`src/rtl/video_src_gen.sv`:
```
// Raster test-pattern source: pvsync / pvde / pdata (YUV422) with programmable frame size.
// Optional scrolling ramp for pattern 1 when VSRC_MOVING_RAMP_EN is defined.
module video_src_gen #(
   parameter int VS_W    = 2,
   parameter int VBP_CYC = 4,
   parameter int HBLANK  = 3
) (
   input  logic        pclk,
   input  logic        rstn,
   input  logic        en,
   input  logic [10:0] frm_width,
   input  logic [10:0] frm_height,
   input  logic [1:0]  pat_sel,
   output logic        pvsync,
   output logic        pvde,
   output logic [15:0] pdata,
   output logic        frm_done
);

   typedef enum logic [2:0] {IDLE, VS, VBP, ACT, HBLK} state_t;

   localparam logic [15:0] VS_LAST  = 16'(VS_W - 1);
   localparam logic [15:0] VBP_LAST = 16'(VBP_CYC - 1);
   localparam logic [15:0] HB_LAST  = 16'(HBLANK - 1);

   state_t      st;
   logic [15:0] cnt;
   logic [10:0] x, y;
   logic [10:0] w, h;
   logic [1:0]  pat;
   logic [7:0]  ramp_off;

`ifdef VSRC_MOVING_RAMP_EN
   logic [7:0] frm_cnt;

   always_ff @(posedge pclk or negedge rstn) begin
      if (!rstn)         frm_cnt <= 8'h00;
      else if (frm_done) frm_cnt <= frm_cnt + 8'h01;
   end

   assign ramp_off = frm_cnt;
`else
   assign ramp_off = 8'h00;
`endif

   // Chroma is a constant 8'h80, so U and V phases share one value.
   function automatic logic [15:0] pix(input logic [10:0] px, input logic [10:0] py,
                                       input logic [1:0] ps, input logic [7:0] off);
      logic [7:0] yv;
      case (ps)
         2'd0:    yv = 8'h80;
         2'd1:    yv = px[7:0] + off;
         2'd2:    yv = {px[7:5], 5'h00};
         default: yv = (px[3] ^ py[3]) ? 8'hEB : 8'h10;
      endcase
      return {yv, 8'h80};
   endfunction

   always_ff @(posedge pclk or negedge rstn) begin
      if (!rstn) begin
         st       <= IDLE;
         cnt      <= '0;
         x        <= '0;
         y        <= '0;
         w        <= '0;
         h        <= '0;
         pat      <= '0;
         pvsync   <= 1'b0;
         pvde     <= 1'b0;
         pdata    <= '0;
         frm_done <= 1'b0;
      end else begin
         frm_done <= 1'b0;
         case (st)
            IDLE: begin
               if (en) begin
                  st     <= VS;
                  cnt    <= '0;
                  pvsync <= 1'b1;
                  w      <= frm_width;
                  h      <= frm_height;
                  pat    <= pat_sel;
               end
            end
            VS: begin
               if (cnt == VS_LAST) begin
                  st     <= VBP;
                  cnt    <= '0;
                  pvsync <= 1'b0;
               end else begin
                  cnt <= cnt + 16'd1;
               end
            end
            VBP: begin
               if (cnt == VBP_LAST) begin
                  st    <= ACT;
                  x     <= '0;
                  y     <= '0;
                  pvde  <= 1'b1;
                  pdata <= pix(11'd0, 11'd0, pat, ramp_off);
               end else begin
                  cnt <= cnt + 16'd1;
               end
            end
            ACT: begin
               if (x == w) begin
                  st       <= HBLK;
                  cnt      <= '0;
                  pvde     <= 1'b0;
                  pdata    <= '0;
                  frm_done <= (y == h);
               end else begin
                  x     <= x + 11'd1;
                  pdata <= pix(x + 11'd1, y, pat, ramp_off);
               end
            end
            HBLK: begin
               if (cnt == HB_LAST) begin
                  cnt <= '0;
                  if (y < h) begin
                     st    <= ACT;
                     x     <= '0;
                     y     <= y + 11'd1;
                     pvde  <= 1'b1;
                     pdata <= pix(11'd0, y + 11'd1, pat, ramp_off);
                  end else if (en) begin
                     // Back-to-back frame: new geometry/pattern take effect here.
                     st     <= VS;
                     pvsync <= 1'b1;
                     w      <= frm_width;
                     h      <= frm_height;
                     pat    <= pat_sel;
                  end else begin
                     st <= IDLE;
                  end
               end else begin
                  cnt <= cnt + 16'd1;
               end
            end
            default: st <= IDLE;
         endcase
      end
   end

endmodule
```
`config.mk`:
```
export PLATFORM = asap7
export DESIGN_NAME = video_src_gen
export DESIGN_NICKNAME = d
export VERILOG_FILES = /design/src/rtl/video_src_gen.sv
export SDC_FILE = /design/constraint.sdc
export NUM_CORES = 1
export LEC_CHECK = 0
export BUFFER_PORTS_ARGS = -buffer_cell BUFx2_ASAP7_75t_R
export CORE_MARGIN = 0.5
export CORE_UTILIZATION = 40
export CORNER = BC
export DETAILED_ROUTE_END_ITERATION = 8
export GPL_ROUTABILITY_DRIVEN = 1
export PLACE_DENSITY = 0.57
export SYNTH_ARGS = -nofsm -noshare
export SYNTH_HDL_FRONTEND = slang
export SYNTH_SLANG_ARGS = --single-unit
```
`constraint.sdc`:
```
# times in ps, capacitances in fF
create_clock -name pclk -period 323 [get_ports pclk]
set_input_delay 16.15 -clock pclk [delete_from_list [all_inputs] [get_ports pclk]]
set_output_delay 16.15 -clock pclk [all_outputs]
set_load 2 [all_outputs]
```
==> results of run 1 <==
==> cells in the final DEF, fill, tap and decap left out, types with 14 or more instances in the layout <==
cell	synthesis	routed
INVx1	41	41
NAND2x1	22	22
XOR2x2	15	15
DFFASRHQNx1	77	77
OR3x1	27	27
AND2x2	16	16
AOI21x1	30	30
OAI21x1	26	26
AND3x1	31	31
TIEHIx1	1	77
OA21x2	14	14
BUFx2	26	98
AO21x1	41	41
==> sequential cells by signal, summed over array words and instances, names as in the netlist <==
signal / count
cnt: 16
frm_done: 1
h: 11
pat: 2
pdata: 9
pvde: 1
pvsync: 1
st: 3
w: 11
x: 11
y: 11
==> stage by stage <==
stage | util | setup slack (ps) | std cells
6_report | 0.4867 | 25.51 | 749
5_1_grt | 0.4867 | 16.74 | 749
4_1_cts | 0.4820 | 28.68 | 738
3_5_place_dp | 0.4501 | 31.86 | 673
3_3_place_gp | 0.4501 | 34.27 | 673
2_1_floorplan | - | 55.47 | 565
==> worst max-delay path by stage <==
| stage | endpoint | slack (ps) |
|---|---|---|
| after global routing | cnt[11] | 17 |
| after global placement | cnt[15] | 34 |
| after CTS | cnt[15] | 29 |
| after detailed placement | cnt[15] | 32 |
| after floorplan | cnt[15] | 55 |
| final | cnt[11] | 26 |
==> layout make-up <==
class                   instances  area share
clock buffers                  12     0.01814
clock inverters                 4    0.004228
inverters                      41     0.02167
multi-input cells             325      0.4247
flip-flops and latches         77      0.3527
well taps                      96     0.03382
tie cells                      84     0.04439
repair buffers                110      0.1004
==> worst register-to-register path, stage delays in order (launching register included) <==
cell and delay (ps):
DFFASRHQNx1 63, INVx1 21, AND3x1 34, OA31x2 29
AO221x1 48, OR3x1 39, BUFx3 27, OAI21x1 13
AOI21x1 10
==> cell families after synthesis <==
logic type | after synthesis | synth area share
AO/OA/AOI/OAI | 147 | 0.2402
XOR/XNOR | 26 | 0.06016
buffers and inverters | 79 | 0.07047
flip-flops | 77 | 0.4211
other | 2 | 0.001262
AND/OR/NAND/NOR | 152 | 0.2068
==> per-layer routing <==
metal,part of all wire,track usage
M3,0.51,0.1760
M5,0.021,0.02518
M7,0,0
M4,0.068,0.01594
M2,0.40,0.2164
M6,0,0
==> power by group through the flow <==
stage | logic, uW | registers [uW] | clock network, uW
floorplan | 877 | 542 | 0
global placement | 911 | 593 | 0
detailed placement | 916 | 595 | 0
CTS | 931 | 586 | 263
global route | 977 | 595 | 274
finish | 934 | 585 | 260
==> cell usage after synthesis (4+ instances only) <==
cell and number:
AND2x2 16, AND3x1 31, AND4x1 7, AO21x1 41, AO22x1 4, AO32x1 5, AOI21x1 30, AOI22x1 5
BUFx2 26, BUFx3 9, DFFASRHQNx1 77, INVx1 41, NAND2x1 22, NOR2x1 10, OA211x2 8, OA21x2 14
OAI21x1 26, OR2x2 9, OR3x1 27, OR4x1 11, OR5x1 4, XNOR2x2 11, XOR2x2 15
==> summary.md, run 1 <==
| Metric | Value |
|---|---|
| M4 wire length | `approximately 96 um` |
| NumNets Final | `between 600 and 700` |
| Cell Chain, Critical Path | `INVx1, AND3x1, OA31x2, AO221x1, OR3x1, BUFx3, OAI21x1, AOI21x1` |
| CP Depth | `8` |
| Sequential fraction of the synthesis area | `0.4211` |
| Tot Pwr | `1779 uW` |
| Min-Delay Startpoint | `frm_height[10]` |
| Synth cell types | `between 40 and 50` |
| Antenna Nets Post-Route | `0` |
| WL M3 | `between 700 and 800 um` |
| R2R depth | `8` |
| Worst-Skew Late Latency | `49 ps` |
| Fmax | `between 3000 and 4000 MHz` |
| CTS Hold Buffers Added | `49` |
| Tmin final | `approximately 300 ps` |
| Area of the multi-input gates | `35.15 sq um` |
| Ant. Diodes | `0` |
| Final instance area | `82.77 sq um` |
| Final period util | `0.9210` |
| Final TNS setup | `0 ps` |
| Delay-heaviest family, CP | `compound AO/OA/AOI/OAI gates` |
| Final Hold Vio Count | `0` |
| RSZ-0062 raised after global routing | `false` |
| Clock share of power | `0.146` |
| Min Hold Slack | `2.562 ps` |
| Worst Path Required | `about 360 ps` |
| Critical path buffers and inverters | `2` |
| IO Count | `between 40 and 50` |
| Sw power | `between 700 and 800 uW` |
| #FFs+latches synth | `between 70 and 80` |
| Setup CP Type | `reg2reg` |
| Top post-synthesis cells by area | `DFFASRHQNx1 (42%), AO21x1 (5.2%), AOI21x1 (5.0%)` |
| Hold path endpoint | `h[10]` |
| Dominant cell type by area after synthesis | `DFFASRHQNx1` |
| Max-slew headroom | `0.5567` |
| Ys flop type | `DFFASRHQNx1` |
| Final setup viols | `0` |
| Final HPWL DP | `around 1 mm` |
| Lkg Pwr | `slightly above 0.04 uW` |
| Clk_skew | `between 3 and 4 ps` |
| Routed wire length | `around 1.4 mm` |
| Critical Path Fanout Max | `17` |
| Total global routing overflow | `0` |
| VDD IR max | `4.330 mV` |
| CTS buffer count | `9` |
| Die area | `between 200 and 250 sq um` |
| Wire per inst | `about 1.9 um` |
| FP Rows | `48` |
| Clock root buffer | `BUFx4` |
| Clk slew on worst S/H paths | `roughly 19 ps` |
| R2r setup slk | `between 20 and 30 ps` |
| M2 wire length | `approximately 570 um` |
| R2r startpoint | `st[1]` |
| Vias | `5174` |
| Worst Hold Class | `in2reg` |
| Slowest cell on the critical path | `DFFASRHQNx1` |
| Sink Count | `77` |
| Critical path capture point type | `flop` |
| Register area | `around 30 sq um` |
| Die Span Y | `14.16 um` |
| Critical path data arrival time | `332 ps` |
| Core Box Area | `170.1 sq um` |
| Crit-path max cell delay | `roughly 63 ps` |
| Filler Cell Count | `slightly below 900` |
| Share of cells above drive strength 1 | `0.3338` |
| Hold depth | `4` |
| FFs w/ async S/R, synth | `1.000` |
| Via density | `roughly 6.9` |
| CTS tree | `done` |
| Cell Area, Placed | `around 77 sq um` |
| Largest net degree at the start of global routing | `42` |
| Least-Margin Pin Slew | `between 100 and 150 ps` |
| Vias in the first global route | `between 4000 and 5000` |
| Mapped Area | `about 69 sq um` |
| Initial Util | `0.4076` |
| CTS resizes | `0` |
| Area Overhead vs Synth | `19.42%` |
| First-pass GRT wire length | `about 2.2 mm` |
| Max-slew violations | `0` |
| Switching Share | `0.4178` |
| CP startpoint | `st[1]` |
| Type of origin of the critical path | `flop` |
| Gate power share | `0.525` |
| FF-to-FF End | `cnt[11]` |
| Gr usage total | `0.08859` |
| DRT Pass-1 Iters | `4` |
| Internal power | `1036 uW` |
| Die width | `roughly 14 um` |
| Max-cap viol count | `0` |
| Cells after Synth | `just under 500` |
| Pwr dens | `21490 nW/um^2` |
| DRC | `0` |
| Register share of total power | `0.329` |
| Maximum clock path buffer count | `2` |
| CTS H-tree depth | `3` |
| DRT iter0 DRCs | `about 110` |
| GP Congestion | `about 0.56` |
| Status | `finished, final reports clean` |
| Avg Inst Size Synth | `~0.14 sq um` |
| I/O Buffers | `38` |
| Synth warn | `1` |
| Top-area cell type share of the netlist area | `0.4211` |
| # Post-CTS Setup Buffers | `0` |
(Power assumes the default switching activity.)
==> inputs of run 2 (changes only) <==
--- a/config.mk
+++ b/config.mk
@@ -12,6 +12,7 @@
 export DETAILED_ROUTE_END_ITERATION = 8
 export GPL_ROUTABILITY_DRIVEN = 1
 export PLACE_DENSITY = 0.57
+export RECOVER_POWER = 25
 export SYNTH_ARGS = -nofsm -noshare
 export SYNTH_HDL_FRONTEND = slang
 export SYNTH_SLANG_ARGS = --single-unit
==> summary.md, run 2 (synthesis gave the netlist of run 1 again) <==
| Metric | Value |
|---|---|
| Status | `finished, final reports clean` |
| Initial Util | `0.4076` |
| Final setup viols | `0` |
| Share of cells above drive strength 1 | `0.3338` |
| Max-slew violations | `0` |
| # Post-CTS Setup Buffers | `0` |
| Largest reg by FF count | `cnt` |
| Setup CP Type | `reg2reg` |
| Fmax | `about 3400 MHz` |
| CTS buffer count | `9` |
| Register share of total power | `0.329` |
| VDD IR max | `about 4.3 mV` |
| Critical Path Fanout Max | `17` |
| Max-cap viol count | `0` |
| Sw power | `743.1 uW` |
| DRC | `0` |
| Clock share of power | `0.146` |
| Pwr dens | `21510 nW/um^2` |
| Post-Layout Cell Count | `749` |
| Filler Cell Count | `between 800 and 900` |
| FP Rows | `48` |
| GP Congestion | `about 0.56` |
| CTS tree | `done` |
| RSZ-0062 raised after global routing | `false` |
| Worst Hold Class | `in2reg` |
| Placed cells | `673` |
| Die area | `between 200 and 250 sq um` |
| Gate power share | `0.525` |
| Type of origin of the critical path | `flop` |
| CP startpoint | `st[1]` |
| Final period util | `0.9210` |
| Tmin final | `slightly below 300 ps` |
| Clock root buffer | `BUFx4` |
| NumNets Final | `slightly below 700` |
| Min Hold Slack | `2.562 ps` |
| Die Span Y | `between 10 and 15 um` |
| Lkg Pwr | `0.04098 uW` |
| Final core occ | `0.4863` |
| Tot Pwr | `approximately 1800 uW` |
| Area Overhead vs Synth | `19.31%` |
| Routed wire length | `between 1 and 1.5 mm` |
| Clk_skew | `around 3.9 ps` |
| Die width | `14.16 um` |
| Antenna Nets Post-Route | `0` |
| Final Hold Vio Count | `0` |
| CTS H-tree depth | `3` |
| Final HPWL DP | `just over 1 mm` |
| Maximum clock path buffer count | `2` |
| Final TNS setup | `0 ps` |
| DRT Pass-1 Iters | `4` |
| Critical path data arrival time | `roughly 330 ps` |
| IO Count | `between 40 and 50` |
| CTS Hold Buffers Added | `49` |
| Internal power | `a little over 1000 uW` |
| Critical path capture point type | `flop` |
| Most frequent cells in the layout | `BUFx2 (99), DFFASRHQNx1 (77), TIEHIx1 (77)` |
| R2r startpoint | `st[1]` |
| I/O Buffers | `38` |
| Worst Path Required | `357 ps` |
| Largest net degree at the start of global routing | `42` |
| Core Box Area | `approximately 170 sq um` |
| Total global routing overflow | `0` |
| Via density | `slightly below 7` |
| Vias in the first global route | `4538` |
| Switching Share | `0.4178` |
| CTS resizes | `0` |
| Max-slew headroom | `0.5513` |
| Wire per inst | `1.874 um` |
| Max FFs per register | `16` |
| Commonest non-fill, non-tap cell in the layout | `BUFx2` |
| Vias | `approximately 5200` |
| Worst-Skew Late Latency | `49 ps` |
| Ant. Diodes | `0` |
| Least-Margin Pin Slew | `around 140 ps` |
| Clk slew on worst S/H paths | `19 ps` |
| First-pass GRT wire length | `~2.2 mm` |
| Min-Delay Startpoint | `frm_height[10]` |
| Gr usage total | `0.08859` |
| DRT iter0 DRCs | `112` |
| Sink Count | `77` |
run 2: metal layers:
| layer | part of all wire | wire [um] | GRT usage | up-vias |
|---|---|---|---|---|
| M1 | - | - | - | 1939 |
| M2 | 0.40 | 566 | 0.2164 | 2952 |
| M3 | 0.51 | 712 | 0.1760 | 247 |
| M4 | 0.068 | 96 | 0.01594 | 35 |
| M5 | 0.021 | 29 | 0.02518 | 0 |
| M6 | 0 | 0 | 0 | 0 |
| M7 | 0 | 0 | 0 | - |
run 2: final cells by class:
class,instances,area (sq um),area share
timing repair buffer,110,8.238,0.09961
clock inverter,4,0.3499,0.004231
tie,84,3.674,0.04443
inverter,41,1.793,0.02169
multi-input combinational,325,35.15,0.4251
clock buffer,12,1.502,0.01816
sequential,77,29.19,0.3530
tap,96,2.799,0.03385
run 2: power by group through the flow:
stage	logic, uW	clock network [uW]	registers [uW]
5_1_grt	976	274	595
6_report	934	260	585
3_5_place_dp	916	0	595
4_1_cts	931	263	586
2_1_floorplan	877	0	542
3_3_place_gp	911	0	593
run 2: worst paths after layout:
check                                  to  slack [ps]  depth (start not counted)
worst max-delay path              cnt[11]          26                          8
worst min-delay path                h[10]           3                          4
worst max register to register    cnt[11]          26                          8
worst min register to register   pdata[7]          40                          1
max in group asynchronous            y[6]         211                          4
min in group asynchronous       pdata[13]           6                          3
run 2: critical path, stage by stage (launching register included):
cell and delay [ps]:
DFFASRHQNx1 63, INVx1 20, AND3x1 34, OA31x2 28
AO221x1 48, OR3x1 36, BUFx3 26, OAI21x1 12
AOI21x1 10
run 2: stage by stage:
step / worst slack, ps / cell area, sq um
2_1_floorplan: 55.47 / 72.90
3_3_place_gp: 34.27 / 76.55
3_5_place_dp: 31.86 / 76.55
4_1_cts: 28.68 / 81.97
5_1_grt: 16.74 / 82.70
6_report: 25.51 / 82.70
==> inputs of run 3 (changes only) <==
--- a/config.mk
+++ b/config.mk
@@ -5,7 +5,7 @@
 export SDC_FILE = /design/constraint.sdc
 export NUM_CORES = 1
 export LEC_CHECK = 0
-export BUFFER_PORTS_ARGS = -buffer_cell BUFx2_ASAP7_75t_R
+export BUFFER_PORTS_ARGS = -buffer_cell BUFx3_ASAP7_75t_R
 export CORE_MARGIN = 0.5
 export CORE_UTILIZATION = 40
 export CORNER = BC
==> summary.md, run 3 (synthesis gave the netlist of run 1 again) <==
| Metric | Value |
|---|---|
| Total global routing overflow | `0` |
| Final TNS setup | `0 ps` |
| Clk_skew | `between 3 and 4 ps` |
| Maximum clock path buffer count | `2` |
| Max-cap viol count | `0` |
| DRT Pass-1 Iters | `4` |
| CTS tree | `done` |
| Max-slew violations | `0` |
| Final setup viols | `0` |
| Largest reg by FF count | `cnt` |
| Critical Path Fanout Max | `12` |
| Routed wire length | `between 1 and 1.5 mm` |
| RSZ-0062 raised after global routing | `false` |
| Sw power | `737.4 uW` |
| CTS H-tree depth | `3` |
| Share of cells above drive strength 1 | `0.3338` |
| Die Span Y | `14.16 um` |
| Clock share of power | `0.134` |
| Wire per inst | `roughly 1.9 um` |
| NumNets Final | `around 680` |
| GP Congestion | `0.5651` |
| I/O Buffers | `38` |
| Internal power | `1036 uW` |
| Antenna Nets Post-Route | `0` |
| Min-Delay Startpoint | `frm_width[9]` |
| CTS buffer count | `9` |
| Setup CP Type | `reg2reg` |
| Min Hold Slack | `approximately 3.2 ps` |
| Final HPWL DP | `approximately 1000 um` |
| R2R depth | `8` |
| Area Overhead vs Synth | `19.84%` |
| Final Hold Vio Count | `0` |
| Status | `finished, final reports clean` |
| FF-to-FF End | `cnt[10]` |
| Initial Util | `0.4076` |
| Vias | `between 5000 and 6000` |
| GR Util M4 | `0.01674` |
| Hold depth | `4` |
| Gate power share | `0.535` |
| GR Util M2 | `0.2179` |
| Sink Count | `just under 80` |
| DRC | `0` |
| Final period util | `0.8962` |
| Gr usage total | `0.08858` |
| R2r setup slk | `34 ps` |
| Fmax | `3455 MHz` |
| Most frequent cells in the layout | `DFFASRHQNx1 (77), TIEHIx1 (77), BUFx2 (62)` |
| FP Rows | `48` |
| Hold path endpoint | `w[9]` |
| Core Box Area | `about 170 sq um` |
| Critical path capture point type | `flop` |
| First-pass GRT wire length | `2.232 mm` |
| Via density | `6.845` |
| Max-slew headroom | `0.1671` |
| M3 Track Usage GR | `0.1747` |
| Clock root buffer | `BUFx4` |
| Largest net degree at the start of global routing | `slightly below 80` |
| Ant. Diodes | `0` |
| Vias in the first global route | `4551` |
| Pwr dens | `approximately 21000 nW/um^2` |
| Critical path data arrival time | `323 ps` |
| Most Used Layer, Global Route | `M2` |
| Least-Margin Pin Slew | `around 270 ps` |
| Die area | `200.6 sq um` |
| Die width | `14.16 um` |
| Worst Path Required | `357 ps` |
| Lkg Pwr | `~0.042 uW` |
| Worst Hold Class | `in2reg` |
| Clk slew on worst S/H paths | `around 19 ps` |
| DRT iter0 DRCs | `between 150 and 200` |
| VDD IR max | `roughly 5.1 mV` |
| Filler Cell Count | `a little under 900` |
| IO Count | `46` |
| Switching Share | `0.4158` |
| R2r startpoint | `x[1]` |
| Type of origin of the critical path | `flop` |
| Tmin final | `just under 300 ps` |
| Max FFs per register | `16` |
| CTS resizes | `0` |
| Register share of total power | `0.331` |
| Worst-Skew Late Latency | `between 40 and 50 ps` |
run 3: changes by cell type in the layout (fill, tap and decap cells not counted), sizes merged:
cell  before  now
BUF      122  123
INV       45   44
run 3: metrics by stage:
| stage | setup slack (ps) | cell area, sq um | utilization | total power (uW) | std cells |
|---|---|---|---|---|---|
| after global routing | 25.57 | 83.06 | 0.4884 | 1839 | 749 |
| after detailed placement | 37.50 | 77.07 | 0.4532 | 1526 | 674 |
| after floorplan | 55.47 | 72.90 | - | 1419 | 565 |
| final | 33.53 | 83.06 | 0.4884 | 1774 | 749 |
| after CTS | 33.84 | 82.20 | 0.4834 | 1776 | 737 |
| after global placement | 41.47 | 77.07 | 0.4532 | 1516 | 674 |
run 3: cell type report:
class,instances,area (sq um),area share
tie,84,3.674,0.04423
tap,96,2.799,0.03370
sequential,77,29.19,0.3514
timing repair buffer,111,8.821,0.1062
clock inverter,3,0.2333,0.002808
inverter,41,1.793,0.02159
multi-input combinational,325,35.15,0.4232
clock buffer,12,1.400,0.01685
run 3: what timing repair did:
action	4_1_cts	5_1_grt
hold buffers	48	12
setup buffers	0	0
hold endpoints to repair	24	14
run 3: layer usage:
layer | wire, um | share of wire | up-vias
M1 | - | - | 1940
M5 | 30 | 0.021 | 0
M3 | 710 | 0.51 | 212
M2 | 575 | 0.41 | 2941
M6 | 0 | 0 | 0
M7 | 0 | 0 | -
M4 | 82 | 0.059 | 34
run 3: worst max-delay path, stage by stage (launching register included):
cell and delay (ps):
DFFASRHQNx1 60, XOR2x2 25, OR4x1 34, OA31x2 21
AO221x1 44, BUFx3 28, OR4x2 34, NAND2x1 8
AND3x1 18
run 3: power groups by stage:
| stage | sequential (uW) | combinational (uW) | clock [uW] |
|---|---|---|---|
| after global routing | 597 | 988 | 255 |
| after global placement | 595 | 921 | 0 |
| after CTS | 589 | 945 | 242 |
| after detailed placement | 598 | 928 | 0 |
| final | 588 | 948 | 238 |
| after floorplan | 542 | 877 | 0 |
run 3: how the worst max path moves through the flow:
stage | endpoint | from | slack, ps
2_1_floorplan | cnt[15] | x[1] | 55
3_3_place_gp | cnt[14] | x[1] | 41
3_5_place_dp | cnt[14] | x[1] | 38
4_1_cts | cnt[14] | x[1] | 34
5_1_grt | cnt[14] | st[1] | 26
6_report | cnt[10] | x[1] | 34
